===== src/rtl/traffic_light_ctrl.sv =====
// Three-phase traffic light sequencer (RED -> GREEN -> YELLOW) advanced by upstream timer ticks.
// Pedestrian request logic is compiled only when TRAFFIC_LIGHT_CTRL_PED_REQ_EN is defined.
module traffic_light_ctrl #(
  parameter int GREEN_TICKS  = 8,
  parameter int YELLOW_TICKS = 2,
  parameter int RED_TICKS    = 6,
  parameter int GREEN_MIN    = 2,
  parameter int CNT_W        = 4
) (
  input  logic clk,
  input  logic rst,
  input  logic tick,
  input  logic ped_req,
  output logic red,
  output logic yellow,
  output logic green,
  output logic phase_end,
  output logic ped_ack
);

  localparam int MAX_TICKS =
    (GREEN_TICKS > YELLOW_TICKS) ?
      ((GREEN_TICKS > RED_TICKS) ? GREEN_TICKS : RED_TICKS) :
      ((YELLOW_TICKS > RED_TICKS) ? YELLOW_TICKS : RED_TICKS);

  if (GREEN_TICKS < 1 || YELLOW_TICKS < 1 || RED_TICKS < 1) begin : g_bad_ticks
    $error("traffic_light_ctrl: all phase lengths must be at least 1 tick");
  end
  if (GREEN_MIN < 1 || GREEN_MIN > GREEN_TICKS) begin : g_bad_min
    $error("traffic_light_ctrl: GREEN_MIN must lie in 1..GREEN_TICKS");
  end
  if ((2 ** CNT_W) <= MAX_TICKS) begin : g_bad_width
    $error("traffic_light_ctrl: CNT_W too narrow for the longest phase");
  end

  localparam logic [CNT_W-1:0] RED_LAST    = CNT_W'(RED_TICKS - 1);
  localparam logic [CNT_W-1:0] GREEN_LAST  = CNT_W'(GREEN_TICKS - 1);
  localparam logic [CNT_W-1:0] YELLOW_LAST = CNT_W'(YELLOW_TICKS - 1);

  typedef enum logic [1:0] {
    RED,
    GREEN,
    YELLOW
  } state_t;

  state_t           state_q, state_d;
  logic [CNT_W-1:0] cnt_q, cnt_d;
  logic             last;
  logic             advance;

`ifdef TRAFFIC_LIGHT_CTRL_PED_REQ_EN
  localparam logic [CNT_W-1:0] GREEN_MIN_LAST = CNT_W'(GREEN_MIN - 1);

  logic pend_q, pend_d;
  logic ack_d;
`endif

  always_comb begin
    state_d = state_q;
    cnt_d   = cnt_q;
    last    = 1'b0;
    advance = 1'b0;
`ifdef TRAFFIC_LIGHT_CTRL_PED_REQ_EN
    pend_d  = pend_q;
    ack_d   = 1'b0;
`endif

    case (state_q)
      RED:    last = (cnt_q == RED_LAST);
      GREEN: begin
        last = (cnt_q == GREEN_LAST);
`ifdef TRAFFIC_LIGHT_CTRL_PED_REQ_EN
        // A served-later request may cut green short once the minimum has elapsed.
        if (pend_q && cnt_q >= GREEN_MIN_LAST) last = 1'b1;
`endif
      end
      YELLOW: last = (cnt_q == YELLOW_LAST);
      default: last = 1'b1;
    endcase

    if (tick) begin
      if (last) begin
        advance = 1'b1;
        cnt_d   = '0;
        case (state_q)
          RED:     state_d = GREEN;
          GREEN:   state_d = YELLOW;
          default: state_d = RED;
        endcase
      end else begin
        cnt_d = cnt_q + 1'b1;
      end
    end

`ifdef TRAFFIC_LIGHT_CTRL_PED_REQ_EN
    if (advance && state_q == YELLOW && pend_q) begin
      ack_d  = 1'b1;
      pend_d = 1'b0;
    end else if (ped_req && !pend_q && state_q != RED) begin
      pend_d = 1'b1;
    end
`endif
  end

  always_ff @(posedge clk) begin
    if (rst) begin
      state_q   <= RED;
      cnt_q     <= '0;
      red       <= 1'b1;
      yellow    <= 1'b0;
      green     <= 1'b0;
      phase_end <= 1'b0;
    end else begin
      state_q   <= state_d;
      cnt_q     <= cnt_d;
      red       <= (state_d == RED);
      yellow    <= (state_d == YELLOW);
      green     <= (state_d == GREEN);
      phase_end <= advance;
    end
  end

`ifdef TRAFFIC_LIGHT_CTRL_PED_REQ_EN
  always_ff @(posedge clk) begin
    if (rst) begin
      pend_q  <= 1'b0;
      ped_ack <= 1'b0;
    end else begin
      pend_q  <= pend_d;
      ped_ack <= ack_d;
    end
  end
`else
  logic ped_req_unused;
  assign ped_req_unused = ped_req;
  assign ped_ack        = 1'b0;
`endif

endmodule


===== config.mk =====
export PLATFORM = asap7
export DESIGN_NAME = traffic_light_ctrl
export DESIGN_NICKNAME = d
export VERILOG_FILES = /design/src/rtl/traffic_light_ctrl.sv
export SDC_FILE = /design/constraint.sdc
export NUM_CORES = 1
export LEC_CHECK = 0
export ABC_AREA = 1
export ABC_CLOCK_PERIOD_IN_PS = 660
export BUFFER_PORTS_ARGS = -buffer_cell BUFx2_ASAP7_75t_R
export CORE_MARGIN = 1
export CORE_UTILIZATION = 50
export CORNER = WC
export DETAILED_ROUTE_END_ITERATION = 16
export MAX_ROUTING_LAYER = M5
export PLACE_DENSITY = 0.72
export SKIP_CTS_REPAIR_TIMING = 1
export SYNTH_ARGS = -nofsm -noshare
export SYNTH_HDL_FRONTEND = slang
export SYNTH_SLANG_ARGS = --single-unit

===== constraint.sdc =====
# times in ps, capacitances in fF
create_clock -name clk -period 660 [get_ports clk]
set_input_delay 132 -clock clk [delete_from_list [all_inputs] [get_ports clk]]
set_output_delay 132 -clock clk [all_outputs]
set_load 5 [all_outputs]

=== After elaboration in Yosys (flattened, before gate mapping) ===
Index checks and enable logic that the tools add are counted.

* Bitwise operators: 1
* $add $sub $neg: 1
* Muxes and demuxes: 6
* Equal/unequal tests: 7
* Reduce and logical (&&, ||, !) cells: 3

{| class="wikitable"
|+ Operators with widths
! kind !! count
|-
| $eq 4x3->1 const B || 2
|-
| $add 4x1->4 const B || 1
|-
| $eq 2x1->1 const B || 2
|-
| $eq 2x2->1 const B || 2
|-
| $eq 4x1->1 const B || 1
|-
| $logic_not 2->1 || 2
|-
| $mux 2 || 2
|-
| $mux 4 || 1
|-
| $pmux 2 s2 || 1
|-
| $pmux 1 s3 || 1
|-
| $reduce_or 2->1 || 1
|-
| $mux 1 || 1
|-
| $not 1->1 || 1
|}

* Output and inout bits: 5
* Register bits after elaboration: 10
* Logic and storage cells: 24

=== Logic depth before layout (Yosys ltp) ===
Gate-level depths: netlist (run 1).

* Depth in word-level cells: 5
* Mapped depth: 8

=== Worst setup path before layout (run 1) ===
Ideal clock, no wire load.

* Kind: register to register
* From: register state_q[1]
* To: register cnt_q[2]
* Library setup time: 29.5 ps
* Slack: 327.8 ps
* Stages on the path, launching flop included: 6
* Path buffers: 0
* Arrival time: 302.8 ps
* Clock period less this slack: 332.2 ps
* Data required time: 630.5 ps
* Cells stage by stage: DFFHQNx1 -> INVx2 -> OA21x2 -> NAND2x1 -> OA21x2 -> AND3x1

* Word-level cells in the longest chain between the ends: 3
* Elaborated cells on any way between the ends: 5
* Those cells by class: eq/ne (2); mux (2); reduce/logical (1)

{| class="wikitable"
|+ Ends and longest elaborated chain
! what !! RTL line !! text
|-
| start: declaration || 46 || <nowiki>state_t state_q, state_d;</nowiki>
|-
| start signal: assignment || 114 || <nowiki>state_q <= state_d;</nowiki>
|-
| $eq 2x2->1 (tied with other cells) || 68 || <nowiki>case (state_q)</nowiki>
|-
| $pmux 1 s3 * || 68 ||
|-
| $mux 4 * || 82 || <nowiki>if (last) begin</nowiki>
|-
| end signal: assignment || 115 || <nowiki>cnt_q <= cnt_d;</nowiki>
|-
| end: declaration || 47 || <nowiki>logic [CNT_W-1:0] cnt_q, cnt_d;</nowiki>
|}

Every way passes the cells marked *; elsewhere a longest branch is shown, timed or not.
A chain may end at the register's enable or synchronous reset.

=== Final worst setup path (run 1) ===
* From: register state_q[0]
* To: register cnt_q[2]

Same word-level chain as after synthesis.

==> results.sh, run 1 <==
export IMPL_start_util_pct=53.25
export IMPL_m2_length_um=45
export IMPL_clk_pin_slew_worst_paths_ps=33
export IMPL_dr_total_vias=552
export IMPL_syn_area_um2=8.967
export IMPL_cp_required_ps=700
export IMPL_crit_top_cell="NOR2x1"
export IMPL_root_buffer="BUFx2"
export IMPL_whs_path_depth=2
export IMPL_critPathArrivalTime_ps=424
export IMPL_start_kind="flop"
export IMPL_reg2reg_from="state_q[0]$_SDFF_PP0_"
export IMPL_p_int_uw=21.73
export IMPL_syn_area_per_cell_um2=0.1212
export IMPL_layout_drive_gt1_share_pct=28.05
export IMPL_viasPerCell=4.929
export IMPL_die_area_um2=38.86
export IMPL_rr_worst_depth=6
export IMPL_postRouteAntennaNets=0
export IMPL_grt_max_degree=9
export IMPL_wl_um=112
export IMPL_worst_pin_slew_ps=164.8
export IMPL_holdCritPathClass="in -> reg"
export IMPL_synth_distinct_cells=21
export IMPL_cp_slowest_stage_delay_ps=149
export IMPL_route_m4_wl_um=9
export IMPL_hp_start="rst"
export IMPL_holdWs_ps=92.95
export IMPL_crit_path_end_kind="flop"
export IMPL_seq_area_frac_synth_pct=32.52
export IMPL_topRoutingLayerUsed="M5"
export IMPL_crit_chain="INVx5 > NOR2x1 > NOR2x1 > AOI21x1 > OA21x2 > AND3x1"
export IMPL_clock_skew_ps=3.505
export IMPL_grt_overflow=0
export IMPL_slew_headroom_pct=48.51
export IMPL_cts_num_sinks=10
export IMPL_synth_ff_latch_count=10
export IMPL_die_w_um=6.234
export IMPL_syn_inst=74
export IMPL_syn_num_nets=78
export IMPL_insertedDiodeCount=0
export IMPL_r2r_slack_ps=277
export IMPL_p_per_area_nw_per_um2=2888
export IMPL_path_depth=6
export IMPL_critical_path_class="reg -> reg"
export IMPL_switching_power_uw=7.824
export IMPL_tritoncts="done"
export IMPL_grt_pass1_wl_um=196
export IMPL_routabilityCongestion=0.4977
export IMPL_period_minus_slack_ps=383.1
export IMPL_cap_violations=0
export IMPL_drc=0
export IMPL_pwr_share_clk_pct=37.2
export IMPL_clk_latency_ps=59
export IMPL_worst_path_buf_inv=1
export IMPL_drt_initial_drc_count=4
export IMPL_dp_hpwl_um=92.60
export IMPL_rows=15
export IMPL_hold_viol=0
export IMPL_wl_m3_um=51
export IMPL_power_uw=29.68
export IMPL_pwr_share_comb_pct=12.9
export IMPL_io_pins=9
export IMPL_fmax_mhz=2610
export IMPL_layout_common_cells="INVx1 (13), DFFHQNx1 (10), BUFx2 (9)"
export IMPL_finalMaxSlewViolations=0
export IMPL_status="finished clean"
export IMPL_fin_crit_sh_pct=58.05
export IMPL_setup_viol=0
export IMPL_rsz0062_at_grt="false"
export IMPL_htreeDepth=1
export IMPL_io_buffers=6
export IMPL_yosys_warnings=1
export IMPL_grtUsageTotal_pct=5.566
export IMPL_core_area_um2=16.84
export IMPL_drtPass1Iterations=2
export IMPL_crit_family="flip-flops"
export IMPL_wl_per_cell_um=1.000
export IMPL_p_leak_uw=0.1242
export IMPL_crit_start="state_q[0]$_SDFF_PP0_"
export IMPL_p_sw_share_pct=26.36
export IMPL_crit_fanout=8
export IMPL_share_seq_of_total_power_pct=49.9
export IMPL_final_common_cell="INVx1"
export IMPL_cpMaxStageDelayCell="DFFHQNx1"
export IMPL_cts_buffer_depth=2
export IMPL_vdd_drop_max_mv=0.7581
export IMPL_grt_pass1_vias=517
export IMPL_cts_made_buffers=3
export IMPL_synthToLayoutAreaGrowth_pct=14.63
export IMPL_die_h_um=6.234
export IMPL_fin_setup_tns_ps=0
export IMPL_finalNetCount=87
-- synthesized netlist by cell type --
cell | instances | area [um2]
AND2x2 | 4 | 0.3499
AND3x1 | 4 | 0.3499
AO21x1 | 1 | 0.08748
AOI21x1 | 5 | 0.5832
BUFx12f | 1 | 0.2624
BUFx2 | 1 | 0.07290
DFFHQNx1 | 10 | 2.916
INVx1 | 13 | 0.5686
INVx2 | 2 | 0.1166
INVx5 | 1 | 0.1021
NAND2x1 | 7 | 0.6124
NAND2x2 | 1 | 0.1458
NAND3x1 | 3 | 0.4811
NOR2x1 | 8 | 0.6998
NOR2x2 | 1 | 0.1458
NOR3x1 | 2 | 0.3208
OA21x2 | 2 | 0.2041
OAI21x1 | 5 | 0.5832
TIELOx1 | 1 | 0.04374
XNOR2x2 | 1 | 0.1604
XOR2x2 | 1 | 0.1604
-- sequential cells by signal, indices dropped and copies added (netlist names) --
register / count
cnt_q: 4
yellow: 1
state_q: 2
phase_end: 1
red: 1
green: 1
-- power by group through the flow --
| stage | clock network, uW | registers (uW) | logic [uW] |
|---|---|---|---|
| after CTS | 11.1 | 14.8 | 3.83 |
| final | 11.0 | 14.8 | 3.83 |
| after floorplan | 0 | 15.3 | 3.40 |
| after detailed placement | 0 | 15.4 | 3.82 |
| after global routing | 11.6 | 14.8 | 4.02 |
| after global placement | 0 | 15.4 | 3.78 |
-- kinds of logic (layout without fill, tap and decap cells) --
logic type / count (synthesis) / in the layout / share of synthesized area, %
AND/OR/NAND/NOR: 30 / 30 / 34.63
buffers and inverters: 18 / 26 / 12.52
XOR/XNOR: 2 / 2 / 3.577
other: 1 / 1 / 0.4878
AO/OA/AOI/OAI: 13 / 13 / 16.26
flip-flops: 10 / 10 / 32.52
-- layer usage --
| layer | vias to the layer above | GRT usage (%) |
|---|---|---|
| M6 | 0 | - |
| M1 | 239 | - |
| M5 | 0 | 2.494 |
| M7 | - | - |
| M3 | 21 | 7.788 |
| M4 | 10 | 2.086 |
| M2 | 282 | 8.787 |
-- final timing paths --
kind,endpoint
max,cnt_q[2]$_SDFFE_PP0P_
min,state_q[1]$_SDFF_PP0_
max reg2reg,cnt_q[2]$_SDFFE_PP0P_
min reg2reg,cnt_q[2]$_SDFFE_PP0P_
-- through the flow --
step / cells / setup WS (ps) / utilization [%] / area [um2]
finish: 112 / 276.9 / 61.04 / 10.28
floorplan: 74 / 327.8 / - / 8.967
global placement: 108 / 279.7 / 59.05 / 9.944
detailed placement: 108 / 277.7 / 59.05 / 9.944
global route: 112 / 265.5 / 61.04 / 10.28
CTS: 112 / 276.9 / 61.04 / 10.28
-- cell type report --
| type | instances | area [um2] |
|---|---|---|
| fill | 92 | 6.561 |
| sequential | 10 | 2.916 |
| timing repair buffer | 6 | 0.4374 |
| tie | 1 | 0.04374 |
| tap | 30 | 0.8748 |
| inverter | 16 | 0.7873 |
| multi-input combinational | 45 | 4.884 |
| clock buffer | 4 | 0.3353 |
-- worst reg2reg max path, stage delays in order, from the launching register on --
cell and delay [ps]:
DFFHQNx1 149, INVx5 29, NOR2x1 21, NOR2x1 19, AOI21x1 47, OA21x2 60
AND3x1 39
(Power assumes the default switching activity.)
==> inputs of run 2 (changes only) <==
--- a/config.mk
+++ b/config.mk
@@ -6,14 +6,14 @@
 export NUM_CORES = 1
 export LEC_CHECK = 0
 export ABC_AREA = 1
-export ABC_CLOCK_PERIOD_IN_PS = 660
+export ABC_CLOCK_PERIOD_IN_PS = 340
 export BUFFER_PORTS_ARGS = -buffer_cell BUFx2_ASAP7_75t_R
 export CORE_MARGIN = 1
 export CORE_UTILIZATION = 50
 export CORNER = WC
 export DETAILED_ROUTE_END_ITERATION = 16
 export MAX_ROUTING_LAYER = M5
-export PLACE_DENSITY = 0.72
+export PLACE_DENSITY = 0.75
 export SKIP_CTS_REPAIR_TIMING = 1
 export SYNTH_ARGS = -nofsm -noshare
 export SYNTH_HDL_FRONTEND = slang
==> constraint.sdc (replaced) <==
# times in ps, capacitances in fF
create_clock -name clk -period 340 [get_ports clk]
set_input_delay 68 -clock clk [delete_from_list [all_inputs] [get_ports clk]]
set_output_delay 68 -clock clk [all_outputs]
set_load 5 [all_outputs]
==> results.sh, run 2 (synthesis results as in run 1) <==
export IMPL_final_common_cell="BUFx2"
export IMPL_holdCritPathClass="in -> reg"
export IMPL_start_kind="flop"
export IMPL_share_seq_of_total_power_pct=49.4
export IMPL_synthToLayoutAreaGrowth_pct=20.32
export IMPL_insertedDiodeCount=0
export IMPL_drc=0
export IMPL_grt_max_degree=9
export IMPL_crit_family="buffers and inverters"
export IMPL_htreeDepth=1
export IMPL_grtUsageTotal_pct=6.197
export IMPL_clock_skew_ps=4.049
export IMPL_core_area_um2=16.84
export IMPL_postRouteAntennaNets=0
export IMPL_fin_crit_sh_pct=95.50
export IMPL_pwr_share_comb_pct=14.2
export IMPL_worst_pin_slew_ps=90.95
export IMPL_rsz0062_at_grt="false"
export IMPL_largest_register="cnt_q"
export IMPL_cap_violations=0
export IMPL_switching_power_uw=14.92
export IMPL_tritoncts="done"
export IMPL_io_buffers=6
export IMPL_p_int_uw=42.72
export IMPL_reg_largest_list="cnt_q (4), state_q (2)"
export IMPL_setup_slack_ps=15.30
export IMPL_wl_per_cell_um=0.9915
export IMPL_io_pins=9
export IMPL_rows=15
export IMPL_pwr_share_clk_pct=36.3
export IMPL_m2_length_um=43
export IMPL_critical_path_class="reg -> reg"
export IMPL_vdd_drop_max_mv=1.088
export IMPL_viasPerCell=4.686
export IMPL_die_h_um=6.234
export IMPL_drtPass1Iterations=2
export IMPL_setup_viol=0
export IMPL_fmax_mhz=3080
export IMPL_die_w_um=6.234
export IMPL_cp_slowest_stage_delay_ps=88
export IMPL_finalNetCount=93
export IMPL_slew_headroom_pct=71.58
export IMPL_crit_top_cell="NOR2x1"
export IMPL_fin_setup_tns_ps=0
export IMPL_root_buffer="BUFx2"
export IMPL_finalMaxSlewViolations=0
export IMPL_status="finished clean"
export IMPL_worst_path_buf_inv=3
export IMPL_clk_latency_ps=59
export IMPL_die_area_um2=38.86
export IMPL_grt_pass1_vias=566
export IMPL_start_util_pct=53.25
export IMPL_routabilityCongestion=0.5045
export IMPL_cts_num_sinks=10
export IMPL_route_m4_wl_um=11
export IMPL_critPathArrivalTime_ps=365
export IMPL_wl_m3_um=53
export IMPL_grt_pass1_wl_um=212
export IMPL_crit_chain="INVx1 > NOR2x1 > INVx2 > AOI21x1 > BUFx2 > NOR3x1 > OAI21x1 > NOR2x1"
export IMPL_crit_fanout=4
export IMPL_p_per_area_nw_per_um2=5355
export IMPL_cts_made_buffers=3
export IMPL_largest_reg_flops=4
export IMPL_grt_overflow=0
export IMPL_wl_um=117
export IMPL_layout_drive_gt1_share_pct=32.95
export IMPL_drt_initial_drc_count=1
export IMPL_dp_hpwl_um=97.30
export IMPL_clk_pin_slew_worst_paths_ps=32
export IMPL_dr_total_vias=553
export IMPL_cpMaxStageDelayCell="DFFHQNx1"
export IMPL_cp_required_ps=380
export IMPL_hold_viol=0
export IMPL_p_leak_uw=0.1362
export IMPL_place_ws_ps=13.07
export IMPL_layout_common_cells="BUFx2 (14), INVx1 (13), DFFHQNx1 (10)"
export IMPL_crit_path_end_kind="flop"
export IMPL_period_minus_slack_ps=324.7
export IMPL_cts_buffer_depth=2
export IMPL_p_sw_share_pct=25.83
[run 2: worst paths after layout]
path,slack (ps),from,end,cells after the start
hold reg to reg,99,cnt_q[2]$_SDFFE_PP0P_,cnt_q[2]$_SDFFE_PP0P_,2
hold / removal,29,rst,state_q[1]$_SDFF_PP0_,2
setup reg to reg,15,cnt_q[1]$_SDFFE_PP0P_,green$_SDFF_PP0_,8
setup / recovery,15,cnt_q[1]$_SDFFE_PP0P_,green$_SDFF_PP0_,8
[run 2: layout make-up]
type | count | area, um2
fillers | 98 | 6.051
multi-input cells | 45 | 4.884
flip-flops and latches | 10 | 2.916
repair buffers | 12 | 0.9477
well taps | 30 | 0.8748
inverters | 16 | 0.7873
clock buffers | 4 | 0.3353
tie cells | 1 | 0.04374
[run 2: power by group through the flow]
stage          sequential (uW)  combinational, uW  clock, uW
2_1_floorplan             29.7               6.50          0
3_3_place_gp              29.6               8.11          0
3_5_place_dp              29.6               8.19          0
4_1_cts                   28.6               8.26       21.1
5_1_grt                   28.5               8.69       22.6
6_report                  28.6               8.23       21.0
[run 2: worst reg2reg max path, stage by stage (launching register included)]
cell and delay (ps):
DFFHQNx1 88, INVx1 41, NOR2x1 35, INVx2 17, AOI21x1 26, BUFx2 43, NOR3x1 20, OAI21x1 18
NOR2x1 17
[run 2: routing by layer]
metal	vias up	GRT usage [%]	part of all wire, %
M1	251	-	-
M2	272	8.673	37
M3	19	9.115	45
M4	11	2.202	9.4
M5	0	3.563	6.0
M6	0	-	0
M7	-	-	0
[run 2: stage by stage]
stage          area (um2)  power (uW)  std cells  hold slack (ps)  util (%)
3_5_place_dp        10.45       37.78        114            97.79     62.08
2_1_floorplan       8.967       36.21         74            64.76         -
5_1_grt             10.79       59.82        118            24.89     64.07
4_1_cts             10.79       57.95        118            28.85     64.07
3_3_place_gp        10.45       37.68        114            97.12     62.08
6_report            10.79       57.78        118            29.17     64.07
==> inputs of run 3 (changes only) <==
--- a/config.mk
+++ b/config.mk
@@ -6,15 +6,16 @@
 export NUM_CORES = 1
 export LEC_CHECK = 0
 export ABC_AREA = 1
-export ABC_CLOCK_PERIOD_IN_PS = 340
+export ABC_CLOCK_PERIOD_IN_PS = 364
 export BUFFER_PORTS_ARGS = -buffer_cell BUFx2_ASAP7_75t_R
 export CORE_MARGIN = 1
 export CORE_UTILIZATION = 50
 export CORNER = WC
 export DETAILED_ROUTE_END_ITERATION = 16
 export MAX_ROUTING_LAYER = M5
-export PLACE_DENSITY = 0.75
+export PLACE_DENSITY = 0.72
 export SKIP_CTS_REPAIR_TIMING = 1
+export SLEW_MARGIN = 20
 export SYNTH_ARGS = -nofsm -noshare
 export SYNTH_HDL_FRONTEND = slang
 export SYNTH_SLANG_ARGS = --single-unit
==> constraint.sdc (replaced) <==
# times in ps, capacitances in fF
create_clock -name clk -period 364 [get_ports clk]
set_input_delay 72.8 -clock clk [delete_from_list [all_inputs] [get_ports clk]]
set_output_delay 72.8 -clock clk [all_outputs]
set_load 5 [all_outputs]
==> results.sh, run 3 (synthesis results as in run 1) <==
export IMPL_cp_required_ps=402
export IMPL_layout_drive_gt1_share_pct=31.40
export IMPL_reg_largest_list="cnt_q (4), state_q (2)"
export IMPL_route_m4_wl_um=9
export IMPL_period_minus_slack_ps=325.7
export IMPL_wl_um=116
export IMPL_crit_fanout=4
export IMPL_die_area_um2=38.86
export IMPL_clk_latency_ps=57
export IMPL_dp_hpwl_um=93
export IMPL_multi_input_area_um2=4.884
export IMPL_cts_buffer_depth=2
export IMPL_slew_headroom_pct=70.87
export IMPL_grt_pass1_vias=568
export IMPL_vdd_drop_max_mv=1.370
export IMPL_cpMaxStageDelayCell="DFFHQNx1"
export IMPL_crit_top_cell="NOR2x1"
export IMPL_fin_setup_tns_ps=0
export IMPL_die_h_um=6.234
export IMPL_start_util_pct=53.25
export IMPL_grt_overflow=0
export IMPL_num_fill_cells=88
export IMPL_htreeDepth=1
export IMPL_p_leak_uw=0.1333
export IMPL_wl_m3_um=51
export IMPL_fin_crit_sh_pct=89.48
export IMPL_seqCellArea_um2=2.916
export IMPL_fmax_mhz=3070
export IMPL_die_w_um=6.234
export IMPL_clk_pin_slew_worst_paths_ps=29
export IMPL_synthToLayoutAreaGrowth_pct=18.21
export IMPL_p_per_area_nw_per_um2=4609
export IMPL_tritoncts="done"
export IMPL_io_pins=9
export IMPL_postLayoutCellArea_um2=10.60
export IMPL_worst_pin_slew_ps=93.22
export IMPL_hold_viol=0
export IMPL_cts_made_buffers=3
export IMPL_drt_initial_drc_count=0
export IMPL_core_area_um2=16.84
export IMPL_layout_common_cells="INVx1 (13), BUFx2 (13), DFFHQNx1 (10)"
export IMPL_io_buffers=6
export IMPL_holdCritPathClass="in -> reg"
export IMPL_clock_skew_ps=3.475
export IMPL_critPathArrivalTime_ps=363
export IMPL_rsz0062_at_grt="false"
export IMPL_grtUsageTotal_pct=6.011
export IMPL_grt_pass1_wl_um=208
export IMPL_finalNetCount=92
export IMPL_cap_violations=0
export IMPL_largest_reg_flops=4
export IMPL_crit_chain="INVx1 > NOR2x1 > INVx2 > AOI21x1 > BUFx2 > NOR3x1 > OAI21x1 > NOR2x1"
export IMPL_place_area_um2=10.38
export IMPL_cp_slowest_stage_delay_ps=87
export IMPL_start_kind="flop"
export IMPL_crit_path_end_kind="flop"
export IMPL_grt_max_degree=9
export IMPL_wl_per_cell_um=1.000
export IMPL_viasPerCell=4.974
export IMPL_setup_viol=0
export IMPL_critical_path_class="reg -> reg"
export IMPL_status="finished clean"
export IMPL_drc=0
export IMPL_rows=15
export IMPL_cts_num_sinks=10
export IMPL_postRouteAntennaNets=0
export IMPL_m2_length_um=48
export IMPL_dr_total_vias=577
export IMPL_largest_register="cnt_q"
export IMPL_root_buffer="BUFx2"
export IMPL_routabilityCongestion=0.4836
export IMPL_finalMaxSlewViolations=0
export IMPL_insertedDiodeCount=0
export IMPL_drtPass1Iterations=1
-- run 3: cell count changes in the layout (fill, tap and decap cells not counted) --
cell and change:
BUFx2 -1, BUFx4f -1
-- run 3: critical path, delay by kind of cell, from the launching register on --
kind	cells	cell delay [ps]
compound gates	2	44
buf+inv	3	101
flops	1	87
simple gates	3	73
-- run 3: through the flow --
stage	power [uW]	cells	worst slack (ps)	hold slack [ps]	utilization, %
final	48.85	116	38.29	38.00	62.94
after global placement	34.94	113	41.58	97.29	61.65
after detailed placement	34.98	113	40.37	98.16	61.65
after global routing	50.66	116	23.29	36.09	62.94
after floorplan	33.83	74	31.79	69.56	-
after CTS	49.21	116	38.06	37.18	62.94
-- run 3: final cells by class --
class / count / share of cell area [%]
sequential: 10 / 27.51
inverter: 16 / 7.428
timing repair buffer: 11 / 8.253
clock buffer: 3 / 2.063
tap: 30 / 8.253
tie: 1 / 0.4127
multi-input combinational: 45 / 46.08
-- run 3: where the power goes --
part / total [uW] / switching (uW) / internal [uW]
Combinational: 7.24 / 4.25 / 2.89
Clock: 14.7 / 8.15 / 6.59
Sequential: 26.9 / 0.454 / 26.4
-- run 3: routing by layer --
layer	vias up	track usage, %	part of all wire, %
M5	0	3.563	6.0
M4	8	2.086	7.8
M3	17	8.230	44
M1	248	-	-
M7	-	-	0
M2	304	9.081	41
M6	0	-	0
-- run 3: worst paths after layout --
kind	end	slack, ps	cells past startpoint	startpoint
hold / removal	state_q[1]$_SDFF_PP0_	38	2	rst
setup reg to reg	yellow$_SDFF_PP0_	38	8	cnt_q[1]$_SDFFE_PP0P_
setup / recovery	yellow$_SDFF_PP0_	38	8	cnt_q[1]$_SDFFE_PP0P_
hold reg to reg	cnt_q[2]$_SDFFE_PP0P_	98	2	cnt_q[2]$_SDFFE_PP0P_
